--- src/rtl/axis_interpolator.sv ---
// AXI4-Stream upsampler: every accepted sample becomes 2^L output beats,
// either repeated (hold) or ramped linearly towards the following sample.
module axis_interpolator #(
    parameter int AXIS_TDATA_WIDTH = 32,
    parameter int MAX_LOG_FACTOR   = 16
) (
    input  logic                        aclk,
    input  logic                        areset,
    input  logic [4:0]                  log_factor,
    input  logic                        mode,
    input  logic                        S_AXIS_tvalid,
    output logic                        S_AXIS_tready,
    input  logic [AXIS_TDATA_WIDTH-1:0] S_AXIS_tdata,
    output logic                        M_AXIS_tvalid,
    input  logic                        M_AXIS_tready,
    output logic [AXIS_TDATA_WIDTH-1:0] M_AXIS_tdata,
    output logic [1:0]                  fsm_state
);

    localparam int W  = AXIS_TDATA_WIDTH;
    localparam int DW = AXIS_TDATA_WIDTH + 1;
    localparam int AW = AXIS_TDATA_WIDTH + 1 + MAX_LOG_FACTOR;
    localparam int CW = MAX_LOG_FACTOR;
    localparam logic [CW-1:0] CNT_ONES = '1;
    localparam logic [4:0]    L_MAX    = 5'(MAX_LOG_FACTOR);

    typedef enum logic [1:0] {
        ST_EMPTY = 2'd0,
        ST_WAIT  = 2'd1,
        ST_RUN   = 2'd2
    } state_t;

    state_t state;
    state_t state_next;

    logic                 linear;
    logic [4:0]           l_q;
    logic [4:0]           l_new;
    logic [CW-1:0]        cnt;
    logic [CW-1:0]        cnt_last;
    logic [W-1:0]         cur;
    logic [W-1:0]         nxt;
    logic [DW-1:0]        delta;
    logic signed [AW-1:0] acc;
    logic                 m_valid;
    logic [W-1:0]         m_data;
    logic                 s_ready;

    logic                 accept;
    logic                 beat;
    logic                 last;
    logic [W-1:0]         seg_base;
    logic [DW-1:0]        seg_delta;
    logic signed [AW-1:0] seg_acc;
    logic signed [AW-1:0] acc_inc;

    // Valid/ready: a transfer happens on a rising edge where valid and ready
    // are both high; once M_AXIS_tvalid rises, tdata/tvalid hold until taken.
    assign accept = S_AXIS_tvalid & s_ready;
    assign beat   = m_valid & M_AXIS_tready;

    assign l_new    = (log_factor > L_MAX) ? L_MAX : log_factor;
    assign cnt_last = ~(CNT_ONES << l_q);
    assign last     = (cnt == cnt_last);

    // A new linear segment starts from cur when leaving WAIT, from nxt when
    // chaining directly off the last beat of the previous segment.
    assign seg_base  = (state == ST_WAIT) ? cur : nxt;
    assign seg_delta = {S_AXIS_tdata[W-1], S_AXIS_tdata} - {seg_base[W-1], seg_base};
    assign seg_acc   = {{(AW-W){seg_base[W-1]}}, seg_base} << l_new;
    assign acc_inc   = acc + {{(AW-DW){delta[DW-1]}}, delta};

    assign S_AXIS_tready = s_ready;
    assign M_AXIS_tvalid = m_valid;
    assign M_AXIS_tdata  = m_data;
    assign fsm_state     = state;

    always_ff @(posedge aclk) begin
        if (areset) begin
            state <= ST_EMPTY;
        end else begin
            state <= state_next;
        end
    end

    always_comb begin
        state_next = state;
        s_ready    = 1'b0;
        case (state)
            ST_EMPTY: begin
                s_ready = 1'b1;
                if (S_AXIS_tvalid) begin
                    state_next = linear ? ST_WAIT : ST_RUN;
                end
            end
            ST_WAIT: begin
                s_ready = 1'b1;
                if (S_AXIS_tvalid) begin
                    state_next = ST_RUN;
                end
            end
            ST_RUN: begin
                s_ready = M_AXIS_tready & last;
                if (beat && last && !S_AXIS_tvalid) begin
                    state_next = linear ? ST_WAIT : ST_EMPTY;
                end
            end
            default: begin
                state_next = ST_EMPTY;
            end
        endcase
        if (areset) begin
            s_ready = 1'b0;
        end
    end

    always_ff @(posedge aclk) begin
        if (areset) begin
            linear  <= mode;
            l_q     <= '0;
            cnt     <= '0;
            cur     <= '0;
            nxt     <= '0;
            delta   <= '0;
            acc     <= '0;
            m_valid <= 1'b0;
            m_data  <= '0;
        end else begin
            case (state)
                ST_EMPTY: begin
                    if (accept) begin
                        cur <= S_AXIS_tdata;
                        l_q <= l_new;
                        cnt <= '0;
                        if (!linear) begin
                            m_valid <= 1'b1;
                            m_data  <= S_AXIS_tdata;
                        end
                    end
                end
                ST_WAIT: begin
                    if (accept) begin
                        nxt     <= S_AXIS_tdata;
                        delta   <= seg_delta;
                        acc     <= seg_acc;
                        l_q     <= l_new;
                        cnt     <= '0;
                        m_valid <= 1'b1;
                        m_data  <= cur;
                    end
                end
                ST_RUN: begin
                    if (beat && !last) begin
                        cnt <= cnt + CW'(1);
                        if (linear) begin
                            acc    <= acc_inc;
                            m_data <= W'(acc_inc >>> l_q);
                        end
                    end else if (beat) begin
                        cnt <= '0;
                        if (linear) begin
                            cur <= nxt;
                        end
                        if (accept) begin
                            l_q <= l_new;
                            if (linear) begin
                                nxt    <= S_AXIS_tdata;
                                delta  <= seg_delta;
                                acc    <= seg_acc;
                                m_data <= nxt;
                            end else begin
                                cur    <= S_AXIS_tdata;
                                m_data <= S_AXIS_tdata;
                            end
                        end else begin
                            m_valid <= 1'b0;
                        end
                    end
                end
                default: begin
                    m_valid <= 1'b0;
                end
            endcase
        end
    end

endmodule

--- config.mk ---
export PLATFORM = asap7
export DESIGN_NAME = axis_interpolator
export DESIGN_NICKNAME = d
export VERILOG_FILES = /design/src/rtl/axis_interpolator.sv
export SDC_FILE = /design/constraint.sdc
export NUM_CORES = 1
export LEC_CHECK = 0
export BUFFER_PORTS_ARGS = -buffer_cell BUFx2_ASAP7_75t_R
export CORE_MARGIN = 1
export CORE_UTILIZATION = 69
export CORNER = TC
export DETAILED_ROUTE_END_ITERATION = 8
export PLACE_DENSITY_LB_ADDON = 0.12
export SYNTH_ARGS = -nofsm -noshare
export SYNTH_HDL_FRONTEND = slang
export SYNTH_SLANG_ARGS = --single-unit
--- constraint.sdc ---
# times in ps, capacitances in fF
create_clock -name aclk -period 970 [get_ports aclk]
set_clock_uncertainty 10 [all_clocks]
set_input_delay 145.5 -clock aclk [delete_from_list [all_inputs] [get_ports aclk]]
set_output_delay 145.5 -clock aclk [all_outputs]
set_load 10 [all_outputs]
==> flow_metrics.py, run 1 <==
metrics = {
    "layout": {
        "drive_gt1_frac": 0.400,
        "fin_util": 0.692,
        "diodes": 0,
        "fillerInstances": 2876,
        "fin_cells": 3232,
        "fin_nets": 3099,
        "area_growth_pct": -0.560,
    },
    "sta": {
        "finalSetupViolCount": 0,
        "tightest_slew_ps": 282,
        "maxSlewViolCount": 0,
        "finalCritPeriodShare": 0.787,
        "setup_tns_ps": 0,
        "hold_violations": 0,
        "relSlewSlack": 0.119,
        "period_minus_slack_ps": 763,
        "rsz0062_at_grt": "no",
        "max_freq_ghz": 1.31,
    },
    "setup_path": {
        "path_class": "flop to flop",
        "endpoint_kind": "flop",
        "cp.arrival_ps": 827,
        "critPathLaunchType": "flop",
        "critPathRequiredTime_ps": 1034,
        "crit_fanout": 38,
    },
    "yosys": {
        "synth_nets": 3257,
        "synth_flop_cell": "DFFHQNx1",
        "ys_ff_latch": 203,
        "syn-cell-area_sq_um": 367,
        "synth_area_per_cell_sq_um": 0.114,
        "synth_top_cell_area_share": 0.161,
        "ys_top_cells_by_area": "DFFHQNx1 (16%), OA211x2 (11%), NAND2x1 (6.5%)",
        "yosysWarnings": 1,
        "synthTopCellsByCount": "OA211x2 (342), NAND2x1 (272), BUFx2 (250), AO21x1 (236), INVx1 (212)",
        "synth.distinct_cells": 47,
        "netlist_instances": 3212,
        "async_flop_share": 0,
        "yosys.area.top_type": "DFFHQNx1",
        "synth_seq_area_share": 0.161,
        "yosysMostFrequentCell": "OA211x2",
    },
    "grt": {
        "m3_usage": 0.424,
        "m4_usage": 0.0693,
        "grt_pass1_wl_mm": 15.8,
        "m2_usage": 0.435,
        "grt_max_degree": 162,
        "grt_most_used_layer": "M2",
        "first_global_vias": 27300,
        "grt-ovfl-total": 0,
        "grt_usage": 0.200,
    },
    "die": {
        "coreArea_sq_um": 528,
        "die_h_microns": 25.1,
        "die_x_microns": 25.1,
        "start_util": 0.696,
        "fp.dieArea_sq_um": 629,
        "rows": 85,
        "boundaryPins": 78,
    },
    "drt": {
        "dr.pass1.iters": 5,
        "drt_iter0_drc": 1299,
        "via_per_inst": 10.1,
        "wl_per_cell_microns": 3.35,
        "postRouteAntennaNets": 0,
        "drc": 0,
        "num_vias": 32500,
        "wirelength_mm": 10.8,
    },
    "placed_design": {
        "dp_cells": 3208,
        "port_buffers": 77,
        "post-dp-hpwl_mm": 8.21,
        "gp_congestion": 0.665,
    },
    "clock_network": {
        "htree_levels": 1,
        "clkSinkCount": 203,
        "ctsResizeCount": 0,
        "cts_made_buffers": 14,
        "cts_hold_buf": 0,
        "cts_buffer_depth": 3,
        "post-cts-setup-buffers": 0,
        "cts-root-buf": "BUFx8",
        "clk_pin_slew_worst_paths_ps": 17,
        "cts_tree": "done",
        "clock_latency_ps": 86,
    },
    "pwr": {
        "peakVddDrop_mv": 1.47,
        "powerDensity_nw_per_um2": 2590,
        "leakage_nw": 348,
    },
    "hold_path": {
        "hold_path_class": "flop to flop",
    },
    "outcome": {
        "outcome": "finished clean",
    },
    "job": {
        "maxCapViolCount": 0,
    },
}
[power breakdown]
part | leakage (nW) | switching, mW | internal [mW]
registers | 45.2 | 0.0238 | 0.276
logic | 295 | 0.243 | 0.193
clock network | 8.16 | 0.0991 | 0.109
[cells in the final DEF, fill, tap and decap left out, drive strengths merged, types with 15 or more instances in the layout]
| master | count |
|---|---|
| OA211 | 342 |
| XNOR2 | 97 |
| NOR2 | 80 |
| NAND2 | 272 |
| OR5 | 17 |
| OR4 | 81 |
| AND2 | 181 |
| OAI21 | 56 |
| NAND3 | 19 |
| DFFHQN | 203 |
| OR3 | 158 |
| AOI21 | 52 |
| AND4 | 54 |
| AO21 | 236 |
| AND3 | 148 |
| BUF | 127 |
| OA21 | 187 |
| NOR3 | 15 |
| AO221 | 94 |
| MAJ | 29 |
| AOI221 | 21 |
| XOR2 | 79 |
| INV | 217 |
| OR2 | 107 |
| AOI211 | 66 |
| AO32 | 25 |
[path summary, 6_finish.rpt]
| kind | endpoint | depth (start not counted) | startpoint | slack (ps) |
|---|---|---|---|---|
| worst max-delay path | acc[22]$_SDFFE_PP0P_ | 12 | l_q[0]$_SDFFE_PP0P_ | 207 |
| worst min-delay path | M_AXIS_tvalid$_SDFFE_PP0P_ | 1 | M_AXIS_tvalid$_SDFFE_PP0P_ | 51 |
| worst max register to register | acc[22]$_SDFFE_PP0P_ | 12 | l_q[0]$_SDFFE_PP0P_ | 207 |
| worst min register to register | M_AXIS_tvalid$_SDFFE_PP0P_ | 1 | M_AXIS_tvalid$_SDFFE_PP0P_ | 51 |
[sequential cells by signal (all words and copies together), names as in the netlist]
register,count
M_AXIS_tvalid,1
cur,32
delta,33
acc,49
nxt,32
l_q,5
M_AXIS_tdata,32
cnt,16
fsm_state,2
linear,1
[final cells by class]
cell class / instances / area [sq um] / area share
repair buffers: 107 / 8.53 / 0.0234
well taps: 170 / 4.96 / 0.0136
clock buffers: 20 / 5.00 / 0.0137
flip-flops and latches: 203 / 59.3 / 0.162
clock inverters: 4 / 0.394 / 0.00108
inverters: 213 / 9.43 / 0.0258
multi-input cells: 2515 / 278 / 0.760
[kinds of logic after synthesis]
group / synth area share
adders and majority gates: 0.0120
and+or+nand+nor: 0.286
xor gates and xnor gates: 0.0769
buffers and inverters: 0.0830
DFF: 0.161
AOI/OAI and AO/OA: 0.381
[critical path, stage by stage, from the launching register on]
cell	delay (ps)
DFFHQNx2	123
NAND2x1	88
AO21x1	32
XNOR2x2	36
OR4x1	42
OR3x1	59
AOI21x1	19
BUFx3	46
AO32x1	54
AO221x2	85
BUFx3	73
NAND2x1	17
OA211x2	39
[layer usage]
layer / wire length [microns] / vias up
M1: - / 11500
M2: 3090 / 17200
M3: 5410 / 3502
M4: 1930 / 326
M5: 377 / 8
M6: 15 / 0
M7: 0 / -
[through the flow]
| stage | setup WS [ps] | instance area [sq um] | total power, mW | hold WS, ps |
|---|---|---|---|---|
| 2_1_floorplan | 387 | 367 | 0.677 | 46.4 |
| 3_3_place_gp | 225 | 360 | 0.732 | 48.5 |
| 3_5_place_dp | 221 | 360 | 0.736 | 49.3 |
| 4_1_cts | 224 | 365 | 0.936 | 49.6 |
| 5_1_grt | 187 | 365 | 0.962 | 51.6 |
| 6_report | 207 | 365 | 0.946 | 50.7 |
No activity file was read; power rests on OpenSTA's default activity.
==> run 2: changes to the inputs <==
Settings changed: ABC_AREA set to 1, CORE_UTILIZATION 69 to 64.
Clock period 970 ps to 750 ps, I/O delays scaled along.
==> flow_metrics.py, run 2 <==
metrics = {
    "sta": {
        "hold_violations": 0,
        "finalSetupViolCount": 0,
        "period_minus_slack_ps": 686,
        "finalCritPeriodShare": 0.914,
        "setup_tns_ps": 0,
        "rsz0062_at_grt": "no",
        "max_freq_ghz": 1.46,
        "relSlewSlack": -0.216,
        "tightest_slew_ps": 389,
        "maxSlewViolCount": 41,
    },
    "drt": {
        "wirelength_mm": 10.6,
        "drt_iter0_drc": 639,
        "wl_per_cell_microns": 2.91,
        "drc": 0,
        "postRouteAntennaNets": 0,
        "via_per_inst": 8.55,
        "num_vias": 31200,
        "dr.pass1.iters": 4,
    },
    "yosys": {
        "ys_top_cells_by_area": "DFFHQNx1 (16%), AOI21x1 (15%), OAI21x1 (13%)",
        "async_flop_share": 0,
        "yosysWarnings": 1,
        "synth_area_per_cell_sq_um": 0.108,
        "netlist_instances": 3508,
        "yosysMostFrequentCell": "AOI21x1",
        "synth.distinct_cells": 41,
        "synth_seq_area_share": 0.157,
        "synth_nets": 3553,
        "synthTopCellsByCount": "AOI21x1 (486), INVx1 (459), OAI21x1 (436), NOR2x1 (350), AO21x1 (293)",
        "yosys.area.top_type": "DFFHQNx1",
        "synth_top_cell_area_share": 0.157,
        "syn-cell-area_sq_um": 377,
        "ys_ff_latch": 203,
        "synth_flop_cell": "DFFHQNx1",
    },
    "clock_network": {
        "clkSinkCount": 203,
        "cts_tree": "done",
        "post-cts-setup-buffers": 0,
        "cts_hold_buf": 0,
        "cts-root-buf": "BUFx8",
        "cts_made_buffers": 15,
        "clk_pin_slew_worst_paths_ps": 19,
        "cts_buffer_depth": 3,
        "htree_levels": 1,
        "clock_latency_ps": 89,
        "ctsResizeCount": 0,
    },
    "pwr": {
        "leakage_nw": 360,
        "powerDensity_nw_per_um2": 3800,
        "peakVddDrop_mv": 1.85,
        "power_switching_uw": 643,
        "p_comb_frac": 0.498,
        "p_seq_frac": 0.281,
        "p_int_uw": 821,
        "power_mw": 1.46,
        "swShare": 0.439,
        "power_frac_clock": 0.221,
    },
    "placed_design": {
        "port_buffers": 77,
        "post-dp-hpwl_mm": 8.74,
        "gp_congestion": 0.684,
    },
    "setup_path": {
        "path_cells": "BUFx3 -> INVx2 -> AO21x1 -> AO21x1 -> OA21x2 -> AND4x1 -> NAND2x1 -> NOR2x2 -> NAND2x1 -> AOI21x1 -> BUFx3 -> BUFx2",
        "path_class": "flop to output port",
        "endpoint_kind": "output port",
        "crit_fanout": 36,
        "critPathLaunchType": "flop",
        "critPathRequiredTime_ps": 628,
        "critical_path.max_stage_delay_ps": 74,
        "cp.arrival_ps": 563,
        "crit_family": "buffers and inverters",
        "critPathSlowestCell": "BUFx3",
        "crit_buf_inv": 4,
    },
    "die": {
        "coreArea_sq_um": 583,
        "die_x_microns": 26.3,
        "start_util": 0.648,
        "rows": 89,
        "boundaryPins": 78,
        "die_h_microns": 26.3,
        "fp.dieArea_sq_um": 691,
    },
    "grt": {
        "first_global_vias": 27100,
        "grt-ovfl-total": 0,
        "grt_pass1_wl_mm": 15.6,
        "grt_usage": 0.179,
        "grt_max_degree": 99,
    },
    "layout": {
        "area_growth_pct": 2.10,
        "fin_nets": 3502,
        "regMostFlops": "acc",
        "mostFrequentLayoutCell": "AOI21x1",
        "largest_reg_flops": 49,
        "final_cell_mix": "AOI21x1 (486), INVx1 (454), OAI21x1 (436)",
        "top_regs": "acc x49, delta x33",
        "diodes": 0,
        "fillerInstances": 3287,
        "drive_gt1_frac": 0.223,
    },
    "outcome": {
        "violations": "max-slew violations",
        "outcome": "complete, but fails checks",
    },
    "hold_path": {
        "hold_path_class": "primary input to flop",
    },
    "job": {
        "maxCapViolCount": 0,
    },
}
[run 2: cell count changes after synthesis, moves of 90 or more]
cell     previous run  this run
OR3x1             157        31
OA211x2           342        12
INVx1             212       459
AOI21x1            52       486
OR2x2             107        12
BUFx2             250       148
AO221x1            94         4
OAI21x1            56       436
AND3x1            148        37
NOR2x1             80       350
[run 2: area by class of cell]
class | count | area, sq um | share of cell area
multi-input cells | 2656 | 283 | 0.735
flip-flops and latches | 203 | 59.3 | 0.154
inverters | 463 | 20.4 | 0.0530
repair buffers | 118 | 9.78 | 0.0254
clock buffers | 19 | 5.89 | 0.0153
well taps | 178 | 5.19 | 0.0135
clock inverters | 7 | 1.55 | 0.00401
[run 2: metrics by stage]
stage               setup WS [ps]  hold slack [ps]  cell area [sq um]  std cells  utilization
global placement             99.6             46.9                378       3618        0.649
finish                       64.3             30.2                385       3644        0.661
detailed placement           90.9             47.2                378       3618        0.649
CTS                          74.5             28.6                385       3644        0.661
floorplan                     169             45.3                377       3508            -
global route                 55.2             27.4                385       3644        0.661
[run 2: path summary, 6_finish.rpt]
path                            start                   to  slack [ps]  cells past startpoint
setup / recovery  l_q[3]$_SDFFE_PP0P_        S_AXIS_tready          64                     12
hold / removal                   mode     linear$_DFFE_PP_          30                      2
setup reg to reg  l_q[4]$_SDFFE_PP0P_  nxt[0]$_SDFFE_PP0P_          81                     14
hold reg to reg   nxt[1]$_SDFFE_PP0P_  nxt[1]$_SDFFE_PP0P_          47                      1
[run 2: cell families after synthesis]
group,Yosys count,share of synthesized area
AOI/OAI and AO/OA,1538,0.453
xor gates and xnor gates,141,0.0600
adders and majority gates,7,0.00301
buffers and inverters,649,0.0928
DFF,203,0.157
and+or+nand+nor,970,0.234
[run 2: per-layer routing]
metal	up-vias	wire length (microns)	global-route usage
M6	0	2	0
M2	17000	3530	0.404
M5	3	484	0.0521
M7	-	0	0
M3	2371	5250	0.371
M4	248	1350	0.0407
M1	11600	-	-
[run 2: power groups by stage]
stage,combinational (mW),clock [mW],sequential [mW]
2_1_floorplan,0.634,0,0.413
3_3_place_gp,0.714,0,0.421
3_5_place_dp,0.719,0,0.422
4_1_cts,0.720,0.322,0.411
5_1_grt,0.752,0.332,0.412
6_report,0.730,0.323,0.411
[run 2: worst register-to-register path: cells and delay by family (launching register included)]
kind | cells | stage delay [ps]
buf+inv | 2 | 120
flops | 1 | 79
compound gates | 4 | 135
simple gates | 8 | 309
==> run 3: changes to the inputs <==
Settings changed: ABC_AREA 1 to not set, PLACE_DENSITY set to 0.82, PLACE_DENSITY_LB_ADDON 0.12 to not set.
==> flow_metrics.py, run 3 (same netlist as run 1, synthesis figures left out) <==
metrics = {
    "outcome": {
        "outcome": "finished clean",
    },
    "clock_network": {
        "clkSinkCount": 203,
        "cts_hold_buf": 0,
        "clock_latency_ps": 92,
        "post-cts-setup-buffers": 0,
        "htree_levels": 1,
        "cts_buffer_depth": 3,
        "ctsResizeCount": 0,
        "cts_made_buffers": 15,
        "cts-root-buf": "BUFx8",
        "clk_pin_slew_worst_paths_ps": 20,
        "cts_tree": "done",
    },
    "layout": {
        "fillerInstances": 2986,
        "final-seq-area_sq_um": 59.3,
        "drive_gt1_frac": 0.405,
        "area_growth_pct": 0.472,
        "fin_cells": 3260,
        "final_cell_mix": "OA211x2 (342), NAND2x1 (272), AO21x1 (235)",
        "multi_input_area_sq_um": 278,
        "regMostFlops": "acc",
        "top_regs": "acc x49, delta x33",
        "largest_reg_flops": 49,
        "mostFrequentLayoutCell": "OA211x2",
        "diodes": 0,
        "fin_nets": 3120,
    },
    "setup_path": {
        "crit_fanout": 23,
        "crit_family": "simple AND/OR/NAND/NOR gates",
        "path_class": "flop to flop",
        "critPathRequiredTime_ps": 828,
        "critical_path.max_stage_delay_ps": 104,
        "reg2reg_depth": 12,
        "r2r_slack_ps": 79,
        "cp.arrival_ps": 749,
        "r2r-end": "M_AXIS_tdata[8]$_SDFFE_PP0P_",
        "endpoint_kind": "flop",
        "critPathSlowestCell": "DFFHQNx2",
        "crit_buf_inv": 1,
        "path_cells": "NAND2x1 -> AO21x1 -> XNOR2x2 -> OR4x1 -> OR5x1 -> AO21x1 -> AO32x1 -> AO221x1 -> BUFx3 -> OR4x1 -> AO221x1 -> OA21x2",
        "critPathLaunchType": "flop",
        "r2r_start": "l_q[1]$_SDFFE_PP0P_",
    },
    "sta": {
        "relSlewSlack": 0.0293,
        "max_freq_ghz": 1.49,
        "maxSlewViolCount": 0,
        "rsz0062_at_grt": "no",
        "hold_violations": 0,
        "finalSetupViolCount": 0,
        "whs_ps": 49.9,
        "tightest_slew_ps": 311,
        "setup_tns_ps": 0,
        "finalCritPeriodShare": 0.895,
        "period_minus_slack_ps": 671,
    },
    "drt": {
        "via_per_inst": 10.1,
        "num_vias": 32900,
        "dr.pass1.iters": 6,
        "wirelength_mm": 10.9,
        "drt_iter0_drc": 1239,
        "wl_per_cell_microns": 3.35,
        "postRouteAntennaNets": 0,
        "drc": 0,
    },
    "placed_design": {
        "post-dp-hpwl_mm": 8.32,
        "port_buffers": 77,
        "dp_cells": 3234,
        "gp_congestion": 0.662,
    },
    "grt": {
        "grt-ovfl-total": 0,
        "grt_pass1_wl_mm": 16.0,
        "grt_max_degree": 93,
        "first_global_vias": 27900,
        "grt_usage": 0.186,
    },
    "die": {
        "boundaryPins": 78,
        "fp.dieArea_sq_um": 674,
        "start_util": 0.646,
        "die_h_microns": 26.0,
        "rows": 88,
        "die_x_microns": 26.0,
        "coreArea_sq_um": 568,
    },
    "hold_path": {
        "hold_depth": 3,
        "hold_start": "mode",
        "hold_path_class": "primary input to flop",
        "holdPathEnd": "linear$_DFFE_PP_",
    },
    "pwr": {
        "leakage_nw": 354,
        "powerDensity_nw_per_um2": 3420,
        "peakVddDrop_mv": 1.94,
    },
    "job": {
        "maxCapViolCount": 0,
    },
}
==> run 3: worst max-delay path by stage <==
| stage | from | endpoint | slack [ps] | cells past startpoint |
|---|---|---|---|---|
| after floorplan | delta[0]$_SDFFE_PP0P_ | M_AXIS_tdata[25]$_SDFFE_PP0P_ | 187 | 15 |
| after detailed placement | l_q[1]$_SDFFE_PP0P_ | M_AXIS_tdata[8]$_SDFFE_PP0P_ | 109 | 12 |
| after global placement | l_q[1]$_SDFFE_PP0P_ | M_AXIS_tdata[8]$_SDFFE_PP0P_ | 114 | 12 |
| final | l_q[1]$_SDFFE_PP0P_ | M_AXIS_tdata[8]$_SDFFE_PP0P_ | 79 | 12 |
| after CTS | l_q[1]$_SDFFE_PP0P_ | M_AXIS_tdata[8]$_SDFFE_PP0P_ | 104 | 12 |
| after global routing | l_q[1]$_SDFFE_PP0P_ | M_AXIS_tdata[8]$_SDFFE_PP0P_ | 78 | 12 |
==> run 3: cell type report <==
cell class | count | area share
Clock buffer | 17 | 0.0136
Clock inverter | 9 | 0.00593
Inverter | 213 | 0.0256
Multi-Input combinational cell | 2515 | 0.752
Sequential cell | 203 | 0.161
Tap cell | 176 | 0.0139
Timing Repair Buffer | 127 | 0.0280
==> run 3: per-layer routing <==
| layer | track usage | vias to the layer above | part of all wire | wire (microns) |
|---|---|---|---|---|
| M7 | 0.000912 | - | 0.00037 | 4 |
| M6 | 0 | 2 | 0.00082 | 9 |
| M5 | 0.0462 | 13 | 0.042 | 460 |
| M4 | 0.0651 | 419 | 0.18 | 2010 |
| M3 | 0.393 | 3763 | 0.49 | 5400 |
| M2 | 0.398 | 17100 | 0.28 | 3040 |
| M1 | - | 11600 | - | - |
==> run 3: tightest hold or removal path, cell delays in order <==
cell and delay, ps:
BUFx2 15, AND2x2 18, AO21x1 17
==> run 3: through the flow <==
| stage | total power [mW] | utilization | setup WS [ps] | area, sq um |
|---|---|---|---|---|
| after CTS | 1.25 | 0.649 | 104 | 369 |
| after global routing | 1.28 | 0.649 | 78.1 | 369 |
| after detailed placement | 0.954 | 0.637 | 109 | 362 |
| after floorplan | 0.875 | - | 187 | 367 |
| after global placement | 0.949 | 0.637 | 114 | 362 |
| final | 1.26 | 0.649 | 78.8 | 369 |
==> run 3: power breakdown <==
part           switching, mW  internal (mW)  leakage [nW]  total (mW)
logic                  0.321          0.251           299       0.573
registers             0.0275          0.357          45.2       0.384
clock network          0.149          0.154          9.73       0.304
total                  0.498          0.762           354        1.26
